--- src/rtl/log2_sched_pkg.sv ---
// ============================================================================
// Module      : log2_sched_pkg
// Description : Shared state encoding and counter width for log2_sched.
// Revision    : 1.0 - initial release
// ============================================================================
`default_nettype none

package log2_sched_pkg;

    typedef enum logic [1:0] {
        IDLE = 2'd0,
        CALC = 2'd1,
        RESP = 2'd2
    } state_t;

    localparam int DONE_CNT_W = 16;

endpackage

`default_nettype wire

--- src/rtl/log2_sched_rr_arb.sv ---
// ============================================================================
// Module      : rr_arb
// Description : Combinational round-robin arbiter, search starts after 'last'.
// Revision    : 1.0 - initial release
// ============================================================================
`default_nettype none

module rr_arb
    import log2_sched_pkg::*;
#(
    parameter int R = 4,
    localparam int IW = $clog2(R)
) (
    input  logic [R-1:0]  req,
    input  logic [IW-1:0] last,
    output logic [R-1:0]  grant
);

    logic          found;
    logic [IW-1:0] idx;

    always_comb begin
        grant = '0;
        found = 1'b0;
        idx   = '0;
        for (int k = 1; k <= R; k++) begin
            idx = IW'((int'(last) + k) % R);
            if (!found && req[idx]) begin
                grant[idx] = 1'b1;
                found      = 1'b1;
            end
        end
    end

endmodule

`default_nettype wire

--- src/rtl/log2_sched.sv ---
// ============================================================================
// Module      : log2_sched
// Description : Round-robin scheduled, bit-serial floor(log2) unit.
// Revision    : 1.0 - initial release
// ============================================================================
`default_nettype none

module log2_sched
    import log2_sched_pkg::*;
#(
    parameter int N = 8,
    parameter int R = 4,
    localparam int M  = $clog2(N),
    localparam int IW = $clog2(R)
) (
    input  logic                  clk,
    input  logic                  reset_n,
    input  logic [R-1:0]          req_valid,
    input  logic [R*N-1:0]        req_value,
    output logic [R-1:0]          req_ready,
    output logic                  rsp_valid,
    input  logic                  rsp_ready,
    output logic [IW-1:0]         rsp_id,
    output logic [M-1:0]          rsp_result,
    output logic                  rsp_exact,
    output logic                  rsp_zero,
    output logic                  busy,
    output logic [DONE_CNT_W-1:0] done_cnt
);

    localparam logic [M-1:0] CNT_INIT = M'(N - 1);

    state_t                state_q, state_d;
    logic [IW-1:0]         last_q, last_d;
    logic [N-1:0]          sh_q, sh_d;
    logic [M-1:0]          cnt_q, cnt_d;
    logic [IW-1:0]         id_q, id_d;
    logic                  rsp_valid_q, rsp_valid_d;
    logic [IW-1:0]         rsp_id_q, rsp_id_d;
    logic [M-1:0]          rsp_result_q, rsp_result_d;
    logic                  rsp_exact_q, rsp_exact_d;
    logic                  rsp_zero_q, rsp_zero_d;
    logic [DONE_CNT_W-1:0] done_cnt_q, done_cnt_d;

    logic [R-1:0]  grant;
    logic [IW-1:0] win_idx;
    logic [N-1:0]  win_val;
    logic          accept;

    rr_arb #(.R(R)) u_arb (
        .req   (req_valid),
        .last  (last_q),
        .grant (grant)
    );

    // Grants are only offered in IDLE and never while reset is being applied.
    assign req_ready = (reset_n && state_q == IDLE) ? grant : '0;
    assign accept    = |(req_valid & req_ready);

    always_comb begin
        win_idx = '0;
        win_val = '0;
        for (int i = 0; i < R; i++) begin
            if (grant[i]) begin
                win_idx = IW'(i);
                win_val = req_value[i*N +: N];
            end
        end
    end

    always_comb begin
        state_d      = state_q;
        last_d       = last_q;
        sh_d         = sh_q;
        cnt_d        = cnt_q;
        id_d         = id_q;
        rsp_valid_d  = rsp_valid_q;
        rsp_id_d     = rsp_id_q;
        rsp_result_d = rsp_result_q;
        rsp_exact_d  = rsp_exact_q;
        rsp_zero_d   = rsp_zero_q;
        done_cnt_d   = done_cnt_q;
        case (state_q)
            IDLE: begin
                if (accept) begin
                    sh_d    = win_val;
                    cnt_d   = CNT_INIT;
                    id_d    = win_idx;
                    last_d  = win_idx;
                    state_d = CALC;
                end
            end
            CALC: begin
                // Normalise left until the MSB is set; cnt tracks its bit position.
                if (sh_q[N-1]) begin
                    rsp_result_d = cnt_q;
                    rsp_exact_d  = (sh_q[N-2:0] == '0);
                    rsp_zero_d   = 1'b0;
                    rsp_id_d     = id_q;
                    rsp_valid_d  = 1'b1;
                    state_d      = RESP;
                end else if (cnt_q == '0) begin
                    rsp_result_d = '0;
                    rsp_exact_d  = 1'b0;
                    rsp_zero_d   = 1'b1;
                    rsp_id_d     = id_q;
                    rsp_valid_d  = 1'b1;
                    state_d      = RESP;
                end else begin
                    sh_d  = sh_q << 1;
                    cnt_d = cnt_q - 1'b1;
                end
            end
            RESP: begin
                if (rsp_ready) begin
                    rsp_valid_d = 1'b0;
                    done_cnt_d  = done_cnt_q + 1'b1;
                    state_d     = IDLE;
                end
            end
            default: state_d = IDLE;
        endcase
    end

    always_ff @(posedge clk) begin
        if (!reset_n) begin
            state_q      <= IDLE;
            last_q       <= IW'(R - 1);
            sh_q         <= '0;
            cnt_q        <= '0;
            id_q         <= '0;
            rsp_valid_q  <= 1'b0;
            rsp_id_q     <= '0;
            rsp_result_q <= '0;
            rsp_exact_q  <= 1'b0;
            rsp_zero_q   <= 1'b0;
            done_cnt_q   <= '0;
        end else begin
            state_q      <= state_d;
            last_q       <= last_d;
            sh_q         <= sh_d;
            cnt_q        <= cnt_d;
            id_q         <= id_d;
            rsp_valid_q  <= rsp_valid_d;
            rsp_id_q     <= rsp_id_d;
            rsp_result_q <= rsp_result_d;
            rsp_exact_q  <= rsp_exact_d;
            rsp_zero_q   <= rsp_zero_d;
            done_cnt_q   <= done_cnt_d;
        end
    end

    assign rsp_valid  = rsp_valid_q;
    assign rsp_id     = rsp_id_q;
    assign rsp_result = rsp_result_q;
    assign rsp_exact  = rsp_exact_q;
    assign rsp_zero   = rsp_zero_q;
    assign busy       = (state_q != IDLE);
    assign done_cnt   = done_cnt_q;

endmodule

`default_nettype wire

--- config.mk ---
export PLATFORM = asap7
export DESIGN_NAME = log2_sched
export DESIGN_NICKNAME = d
export VERILOG_FILES = /design/src/rtl/log2_sched_pkg.sv /design/src/rtl/log2_sched_rr_arb.sv /design/src/rtl/log2_sched.sv
export SDC_FILE = /design/constraint.sdc
export NUM_CORES = 1
export LEC_CHECK = 0
export BUFFER_PORTS_ARGS = -buffer_cell BUFx2_ASAP7_75t_R
export CORE_ASPECT_RATIO = 0.9
export CORE_MARGIN = 1.5
export CORE_UTILIZATION = 55
export CORNER = TC
export DETAILED_ROUTE_END_ITERATION = 10
export GPL_ROUTABILITY_DRIVEN = 0
export PLACE_DENSITY = 0.84
export SYNTH_ARGS = -nofsm -noshare
export SYNTH_HDL_FRONTEND = slang
export SYNTH_SLANG_ARGS = --single-unit
--- constraint.sdc ---
# times in ps, capacitances in fF
create_clock -name clk -period 600 [get_ports clk]
set_clock_uncertainty 20 [all_clocks]
set_input_delay 120 -clock clk [delete_from_list [all_inputs] [get_ports clk]]
set_output_delay 120 -clock clk [all_outputs]
set_load 1 [all_outputs]
==> impl_metrics.py, run 1 <==
metrics = {
    "routing": {
        "routed_wl_um": 679,
        "drtIter0Drc": 77,
        "first_pass_iters": 4,
        "vias": 2568,
        "wl_per_cell_um": 1.84,
        "via_per_inst": 6.96,
        "detail-route-antenna-nets": 0,
        "drc": 0,
    },
    "floorplanning": {
        "core-area_um2": 56.1,
        "die-area_um2": 112,
        "start_util": 0.566,
        "rows": 26,
        "io_pins": 68,
        "die_h_um": 10.2,
        "die_w_um": 11.0,
    },
    "timing": {
        "rsz0062_at_grt": "no",
        "setup_violations": 0,
        "finalHoldViolCount": 0,
        "period_minus_slack_ps": 445,
        "slew-limit-headroom": 0.554,
        "post-route-period-util": 0.742,
        "fmax_mhz": 2250,
        "report.final.slew_viol_count": 0,
        "worst_pin_slew_ps": 143,
        "holdWs_ps": 47.9,
        "tns_ps": 0,
    },
    "layout": {
        "fillers": 332,
        "final_util": 0.675,
        "nets": 355,
        "n_antenna_cell": 0,
        "regArea_um2": 12.0,
        "syn2layout_area_growth_pct": 19.4,
        "multiInputGateArea_um2": 16.5,
        "drive_above_1_share": 0.448,
    },
    "yosys": {
        "yosysSeqAreaShare": 0.377,
        "syn-num-nets": 297,
        "synth.distinct_cells": 26,
        "synth_area_um2": 31.7,
        "yosys-top-cells-area": "DFFHQNx1 (38%), OA211x2 (7.0%), INVx1 (6.3%), AND2x2 (5.2%), AO222x2 (4.4%)",
        "synth_seq_cells": 41,
        "synth_top_cell_area_share": 0.377,
        "yosysTopAreaCell": "DFFHQNx1",
        "yosysMostFrequentCell": "INVx1",
        "ys_warn_count": 1,
        "ys_top_cells_by_count": "INVx1 (46), DFFHQNx1 (41), AND2x2 (19), OA211x2 (19), BUFx2 (15)",
        "synthFlopType": "DFFHQNx1",
        "synth_cells": 258,
        "postSynthAreaPerCell_um2": 0.123,
        "async_reset_ff_frac": 0,
    },
    "critical_path": {
        "path_class": "register to output pin",
        "r2r_setup_slack_ps": 244,
        "crit_required_ps": 460,
        "worst_ep_arrival_time_ps": 305,
        "cp_max_fo": 10,
        "start_kind": "register",
        "end_kind": "output pin",
    },
    "power_and_ir_drop": {
        "powerDensity_mw_per_mm2": 5780,
        "vdd_drop_max_uv": 1680,
        "p_leak_uw": 0.0342,
    },
    "cts": {
        "cts_resized": 0,
        "clk_latency_ps": 55,
        "clock-sinks": 41,
        "htreeDepth": 2,
        "cts_root_buffer": "BUFx2",
        "cts_hold_buf": 0,
        "post_cts.repair.setup_buffers": 0,
        "cts.reportedPaths.clkPinSlew_ps": 40,
        "tritoncts": "built",
        "numCtsBuffers": 5,
        "clk_path_buf_depth": 2,
    },
    "global_routing": {
        "grt_pass1_vias": 2462,
        "grtUsageTotal": 0.0730,
        "grt_pass1_wl_um": 1080,
        "overflow": 0,
        "grt_start_max_net_pins": 44,
    },
    "worst_hold_path": {
        "hold_class": "register to register",
    },
    "placed_design": {
        "io_buffers": 67,
        "dp_hpwl_um": 539,
    },
    "outcome": {
        "outcome": "finished, final reports clean",
    },
    "job": {
        "drv_cap": 0,
    },
}
power by group:
group,switching [uW],internal (uW)
Combinational,29.6,33.3
Sequential,7.45,92.8
Clock,27.0,28.7
Total,64.0,155
critical path, cell delays in order (launching register included):
cell and delay (ps):
DFFHQNx1 89, INVx1 34, OAI21x1 15, AO32x1 57, AND2x2 34, BUFx2 20
cells in the final DEF, fill, tap and decap left out:
cell type,n
BUFx2,72
INVx1,46
DFFHQNx1,41
AND2x2,19
OA211x2,19
AND3x1,14
NAND2x1,13
AO32x1,12
OR3x1,11
OA21x2,10
AO21x1,10
OAI21x1,9
AO222x2,8
OR2x2,5
AO221x1,5
XNOR2x2,4
AOI21x1,3
OR4x1,3
AND4x1,3
NOR2x1,2
OAI22x1,1
OR5x1,1
OR3x2,1
XNOR2x1,1
AND3x2,1
INVx3,1
BUFx24,1
BUFx4f,1
area by class of cell:
type / count / share of cell area
clock buffers: 7 / 0.0242
clock inverters: 1 / 0.00192
inverters: 46 / 0.0531
multi-input cells: 155 / 0.436
flip-flops and latches: 41 / 0.316
well taps: 52 / 0.0400
repair buffers: 67 / 0.129
cell families (layout without fill, tap and decap cells):
family	Yosys count	in the layout	synth area share
AOI/OAI and AO/OA	77	77	0.289
and+or+nand+nor	73	73	0.206
buffers and inverters	62	121	0.102
DFF	41	41	0.377
xor gates and xnor gates	5	5	0.0257
worst paths after layout:
check / end / from / cells past startpoint
setup / recovery: req_ready[1] / last_q[1]$_SDFFE_PN1P_ / 5
hold / removal: done_cnt[3]$_SDFFE_PN0P_ / done_cnt[3]$_SDFFE_PN0P_ / 2
setup reg to reg: done_cnt[15]$_SDFFE_PN0P_ / done_cnt[0]$_SDFFE_PN0P_ / 6
hold reg to reg: done_cnt[3]$_SDFFE_PN0P_ / done_cnt[3]$_SDFFE_PN0P_ / 2
routing by layer:
layer  vias up  share of wire  GRT usage  wire (um)
M1        1023              -          -          -
M2        1309           0.36      0.157        244
M3         170           0.45      0.136        305
M4          66          0.071     0.0187         48
M5           0           0.12     0.0470         82
M6           0              0          0          0
M7           -              0          0          0
state kept, by name (all words and copies together), names as in the netlist:
signal / count
rsp_id: 2
done_cnt: 16
rsp_exact: 1
cnt_q: 3
id_q: 2
rsp_valid: 1
rsp_zero: 1
rsp_result: 3
state_q: 2
last_q: 2
sh_q: 8
stage by stage:
step           instance area (um^2)  setup WS, ps  cells  total power [uW]
6_report                       37.9           155    369               219
5_1_grt                        37.9           145    369               225
4_1_cts                        37.9           157    369               219
3_5_place_dp                   36.9           168    361               167
3_3_place_gp                   36.9           169    361               166
2_1_floorplan                  31.7           196    258               156
No activity file was read; power rests on OpenSTA's default activity.
==> inputs of run 2 (changes only) <==
--- a/config.mk
+++ b/config.mk
@@ -8,11 +8,11 @@
 export BUFFER_PORTS_ARGS = -buffer_cell BUFx2_ASAP7_75t_R
 export CORE_ASPECT_RATIO = 0.9
 export CORE_MARGIN = 1.5
-export CORE_UTILIZATION = 55
+export CORE_UTILIZATION = 53
 export CORNER = TC
 export DETAILED_ROUTE_END_ITERATION = 10
 export GPL_ROUTABILITY_DRIVEN = 0
-export PLACE_DENSITY = 0.84
+export PLACE_DENSITY = 0.81
 export SYNTH_ARGS = -nofsm -noshare
 export SYNTH_HDL_FRONTEND = slang
 export SYNTH_SLANG_ARGS = --single-unit
==> constraint.sdc (replaced) <==
# times in ps, capacitances in fF
create_clock -name clk -period 420 [get_ports clk]
set_clock_uncertainty 20 [all_clocks]
set_input_delay 84 -clock clk [delete_from_list [all_inputs] [get_ports clk]]
set_output_delay 84 -clock clk [all_outputs]
set_load 1 [all_outputs]
==> run 2 against run 1 <==
Non-clock buffer count rose by 1. Final area barely moved. Sequential power rose by 43%. Via count barely moved. Register-to-register slack got worse by 180 ps.
==> impl_metrics.py, run 2 (same netlist as run 1, synthesis figures left out) <==
metrics = {
    "outcome": {
        "outcome": "finished, final reports clean",
    },
    "cts": {
        "cts_root_buffer": "BUFx2",
        "htreeDepth": 2,
        "tritoncts": "built",
        "clk_latency_ps": 54,
        "post_cts.repair.setup_buffers": 0,
        "clk_path_buf_depth": 2,
        "cts_resized": 0,
        "cts_hold_buf": 0,
        "clock-sinks": 41,
        "cts.reportedPaths.clkPinSlew_ps": 36,
        "numCtsBuffers": 5,
    },
    "timing": {
        "setup_violations": 0,
        "rsz0062_at_grt": "no",
        "tns_ps": 0,
        "period_minus_slack_ps": 406,
        "worst_pin_slew_ps": 119,
        "post-route-period-util": 0.968,
        "holdWs_ps": 43.8,
        "fin_ws_ps": 13.5,
        "finalHoldViolCount": 0,
        "slew-limit-headroom": 0.629,
        "fmax_mhz": 2460,
        "report.final.slew_viol_count": 0,
    },
    "critical_path": {
        "slowest_stage": "DFFHQNx1",
        "worst_ep_arrival_time_ps": 302,
        "path_class": "register to output pin",
        "cp_max_fo": 10,
        "r2r_setup_slack_ps": 68,
        "startpoint": "last_q[1]$_SDFFE_PN1P_",
        "start_kind": "register",
        "critPathCapture": "req_ready[1]",
        "path_cells": "INVx1, OAI21x1, AO32x1, AND2x2, BUFx2",
        "end_kind": "output pin",
        "critPathMaxStageDelay_ps": 89,
        "worst-r2r-cell-count": 6,
        "crit_required_ps": 316,
        "r2r-start": "done_cnt[0]$_SDFFE_PN0P_",
        "reg2reg_to": "done_cnt[15]$_SDFFE_PN0P_",
    },
    "power_and_ir_drop": {
        "vdd_drop_max_uv": 2550,
        "powerDensity_mw_per_mm2": 8160,
        "p_leak_uw": 0.0343,
    },
    "placed_design": {
        "io_buffers": 67,
        "dp_slack_ps": 60.3,
        "dp.cells": 362,
        "dp_hpwl_um": 529,
    },
    "global_routing": {
        "grt_start_max_net_pins": 43,
        "grtUsageTotal": 0.0721,
        "overflow": 0,
        "grt_pass1_wl_um": 1090,
        "grt_pass1_vias": 2357,
    },
    "routing": {
        "first_pass_iters": 4,
        "detail-route-antenna-nets": 0,
        "drc": 0,
        "routed_wl_um": 661,
        "drtIter0Drc": 62,
        "vias": 2566,
        "via_per_inst": 6.95,
        "wl_per_cell_um": 1.79,
    },
    "layout": {
        "multiInputGateArea_um2": 16.5,
        "nets": 356,
        "drive_above_1_share": 0.448,
        "n_antenna_cell": 0,
        "layout_commonest_cell": "BUFx2",
        "syn2layout_area_growth_pct": 19.4,
        "largest_reg_flops": 16,
        "regArea_um2": 12.0,
        "fillers": 335,
        "final_cell_mix": "BUFx2 (72), INVx1 (46), DFFHQNx1 (41)",
        "final_util": 0.667,
        "final_cells": 369,
    },
    "floorplanning": {
        "rows": 26,
        "die_h_um": 10.3,
        "start_util": 0.558,
        "io_pins": 68,
        "die-area_um2": 115,
        "die_w_um": 11.2,
        "core-area_um2": 56.9,
    },
    "job": {
        "drv_cap": 0,
    },
    "worst_hold_path": {
        "hold_class": "primary input to register",
    },
}
==> run 2: cell count changes in the layout (fill, tap and decap cells not counted) <==
cell   delta
BUFx3     +1
INVx3     -1
==> run 2: worst min-delay path by stage <==
stage	start	endpoint	slack (ps)	cells past startpoint
final	req_value[24]	sh_q[0]$_SDFFE_PN0P_	44	3
after global placement	done_cnt[3]$_SDFFE_PN0P_	done_cnt[3]$_SDFFE_PN0P_	50	2
after floorplan	done_cnt[3]$_SDFFE_PN0P_	done_cnt[3]$_SDFFE_PN0P_	47	2
after detailed placement	done_cnt[3]$_SDFFE_PN0P_	done_cnt[3]$_SDFFE_PN0P_	49	2
after CTS	req_value[24]	sh_q[0]$_SDFFE_PN0P_	44	3
after global routing	req_value[24]	sh_q[0]$_SDFFE_PN0P_	41	3
==> run 2: layer usage <==
layer | vias up | track usage | routed length [um] | part of all wire
M5 | 2 | 0.0510 | 81 | 0.12
M7 | - | 0 | 0 | 0
M6 | 2 | 0 | 0 | 0
M3 | 149 | 0.125 | 287 | 0.43
M2 | 1320 | 0.157 | 242 | 0.37
M1 | 1024 | - | - | -
M4 | 69 | 0.0221 | 50 | 0.076
==> run 2: cell type report <==
class,count,share of cell area
Clock buffer,7,0.0242
Inverter,46,0.0531
Multi-Input combinational cell,155,0.436
Sequential cell,41,0.315
Tap cell,52,0.0400
Timing Repair Buffer,68,0.131
==> run 2: metrics by stage <==
step | total power (uW) | area [um^2]
final | 309 | 37.9
after global routing | 319 | 37.9
after CTS | 310 | 37.9
after detailed placement | 238 | 37.0
after global placement | 237 | 37.0
after floorplan | 223 | 31.7
==> run 2: power breakdown <==
group          total [uW]  internal (uW)  switching [uW]
registers             143            133            10.6
logic                89.2           47.7            41.5
clock network        76.8           40.1            36.8
total                 309            220            88.9
==> run 2: critical path: cells and delay by family, from the launching register on <==
kind | cells | cell delay [ps]
AO/OA/AOI/OAI | 2 | 71
flip-flops | 1 | 89
AND/OR/NAND/NOR | 1 | 33
buffers and inverters | 2 | 54
==> inputs of run 3 (changes only) <==
--- a/config.mk
+++ b/config.mk
@@ -8,11 +8,11 @@
 export BUFFER_PORTS_ARGS = -buffer_cell BUFx2_ASAP7_75t_R
 export CORE_ASPECT_RATIO = 0.9
 export CORE_MARGIN = 1.5
-export CORE_UTILIZATION = 53
+export CORE_UTILIZATION = 48
 export CORNER = TC
 export DETAILED_ROUTE_END_ITERATION = 10
 export GPL_ROUTABILITY_DRIVEN = 0
-export PLACE_DENSITY = 0.81
+export PLACE_DENSITY = 0.78
 export SYNTH_ARGS = -nofsm -noshare
 export SYNTH_HDL_FRONTEND = slang
 export SYNTH_SLANG_ARGS = --single-unit
==> constraint.sdc (replaced) <==
# times in ps, capacitances in fF
create_clock -name clk -period 342 [get_ports clk]
set_clock_uncertainty 20 [all_clocks]
set_input_delay 68.4 -clock clk [delete_from_list [all_inputs] [get_ports clk]]
set_output_delay 68.4 -clock clk [all_outputs]
set_load 1 [all_outputs]
==> run 3 against run 2 <==
Clock power up 29%. Final area up 4.2%. Hold slack worse by 17 ps. Via count up 0.27%. Die area up 7.5%. Sequential power up 20%. Final cell count up 5.1%. Global-route usage down 0.69 points. Register-to-register slack worse by 53 ps. Core utilization down 5.5 points. Sequential cell count unchanged. Critical endpoint is now req_ready[3]. Largest cell class unchanged.
==> impl_metrics.py, run 3 (same netlist as run 1, synthesis figures left out) <==
metrics = {
    "outcome": {
        "outcome": "finished, final reports clean",
    },
    "critical_path": {
        "start_kind": "register",
        "end_kind": "output pin",
        "reg2reg_to": "done_cnt[15]$_SDFFE_PN0P_",
        "path_buf_inv": 2,
        "path_delay_family": "flip-flops",
        "worst_ep_arrival_time_ps": 246,
        "cp_max_fo": 7,
        "r2r-start": "done_cnt[1]$_SDFFE_PN0P_",
        "path_cells": "BUFx6f, AO21x1, AO32x2, AND2x2, BUFx2",
        "critPathMaxStageDelay_ps": 64,
        "worst-r2r-cell-count": 6,
        "slowest_stage": "DFFHQNx1",
        "crit_required_ps": 254,
        "r2r_setup_slack_ps": 15,
        "path_class": "register to output pin",
    },
    "layout": {
        "drive_above_1_share": 0.482,
        "layout_commonest_cell": "BUFx2",
        "nets": 370,
        "syn2layout_area_growth_pct": 24.4,
        "fillers": 372,
        "final_cell_mix": "BUFx2 (72), INVx1 (46), DFFHQNx1 (41)",
        "final_util": 0.612,
        "largest_reg_flops": 16,
        "n_antenna_cell": 0,
        "final_area_um2": 39.5,
    },
    "worst_hold_path": {
        "min_path_cells": 3,
        "hold_end": "sh_q[0]$_SDFFE_PN0P_",
        "hold_class": "primary input to register",
        "hp-start": "req_value[24]",
    },
    "routing": {
        "detail-route-antenna-nets": 0,
        "via_per_inst": 6.63,
        "routed_wl_um": 680,
        "vias": 2573,
        "first_pass_iters": 4,
        "wl_per_cell_um": 1.75,
        "drc": 0,
        "drtIter0Drc": 127,
    },
    "cts": {
        "numCtsBuffers": 5,
        "cts_root_buffer": "BUFx2",
        "tritoncts": "built",
        "cts_hold_buf": 0,
        "clk_latency_ps": 56,
        "htreeDepth": 2,
        "clock-sinks": 41,
        "cts.reportedPaths.clkPinSlew_ps": 39,
        "clk_path_buf_depth": 2,
    },
    "floorplanning": {
        "die-area_um2": 124,
        "core-area_um2": 64.5,
        "die_h_um": 10.7,
        "rows": 28,
        "die_w_um": 11.6,
        "io_pins": 68,
        "start_util": 0.492,
    },
    "global_routing": {
        "grtUsageTotal": 0.0651,
        "grt_pass1_vias": 2435,
        "grt_start_max_net_pins": 43,
        "overflow": 0,
        "grt_pass1_wl_um": 1060,
    },
    "timing": {
        "tns_ps": 0,
        "setup_violations": 0,
        "finalHoldViolCount": 0,
        "post-route-period-util": 0.978,
        "slew-limit-headroom": 0.697,
        "report.final.slew_viol_count": 0,
        "rsz0062_at_grt": "no",
        "worst_pin_slew_ps": 97.0,
        "fmax_mhz": 2990,
        "period_minus_slack_ps": 334,
    },
    "placed_design": {
        "io_buffers": 67,
        "placed_cell_area_um2": 37.8,
        "dp_hpwl_um": 511,
    },
    "job": {
        "drv_cap": 0,
    },
    "power_and_ir_drop": {
        "vdd_drop_max_uv": 2900,
        "p_leak_uw": 0.0368,
        "powerDensity_mw_per_mm2": 10000,
    },
}
[run 3: cell count changes in the layout (fill, tap and decap cells not counted)]
cell    delta
AO32x1     -2
OR5x2      +1
AO32x2     +2
BUFx3     +12
INVx3      +1
BUFx6f     +2
OR5x1      -1
[run 3: report_power, final]
group / internal [uW] / leakage (uW) / switching [uW]
Combinational: 68.7 / 0.0264 / 57.8
Sequential: 163 / 0.00911 / 8.67
Clock: 50.3 / 0.00127 / 48.4
Total: 282 / 0.0368 / 115
[run 3: timing repair]
item | 4_1_cts | 5_1_grt
pin swaps | 3 | 1
resized for setup | 2 | 2
endpoints found under the setup margin | 3 | 3
setup buffers | 4 | 2
hold endpoints to repair | 0 | 0
[run 3: worst min-delay path, delay by kind of cell]
family | cells | cell delay [ps]
AOI/OAI and AO/OA | 2 | 38
buffers and inverters | 1 | 15
[run 3: through the flow]
stage / hold WS (ps) / worst slack, ps / instances / power, uW
3_3_place_gp: 49.1 / 9.24 / 374 / 295
2_1_floorplan: 47.0 / 7.61 / 258 / 273
6_report: 27.1 / 7.62 / 388 / 397
5_1_grt: 23.7 / 0.531 / 388 / 408
4_1_cts: 25.8 / 1.59 / 386 / 395
3_5_place_dp: 49.5 / 5.53 / 374 / 296
[run 3: layout make-up]
class	instances	area, um^2	share of cell area
multi-input combinational	155	16.6	0.420
sequential	41	12.0	0.303
timing repair buffer	82	6.31	0.160
inverter	46	2.01	0.0510
tap	56	1.63	0.0414
clock buffer	7	0.919	0.0233
clock inverter	1	0.0729	0.00185
[run 3: how the worst max path moves through the flow]
stage          depth (start not counted)  slack, ps                         to                startpoint
2_1_floorplan                          7          8  done_cnt[15]$_SDFFE_PN0P_  done_cnt[0]$_SDFFE_PN0P_
3_3_place_gp                           7          9  done_cnt[15]$_SDFFE_PN0P_                 rsp_ready
3_5_place_dp                           7          6  done_cnt[15]$_SDFFE_PN0P_                 rsp_ready
4_1_cts                                5          2               req_ready[2]    last_q[1]$_SDFFE_PN1P_
5_1_grt                                5        0.5               req_ready[3]    last_q[1]$_SDFFE_PN1P_
6_report                               5          8               req_ready[3]    last_q[1]$_SDFFE_PN1P_
[run 3: routing by layer]
metal | vias up | wire length [um] | global-route usage
M7 | - | 0 | 0
M2 | 1320 | 252 | 0.137
M3 | 155 | 310 | 0.123
M1 | 1052 | - | -
M4 | 46 | 68 | 0.0295
M5 | 0 | 48 | 0.0293
M6 | 0 | 0 | 0
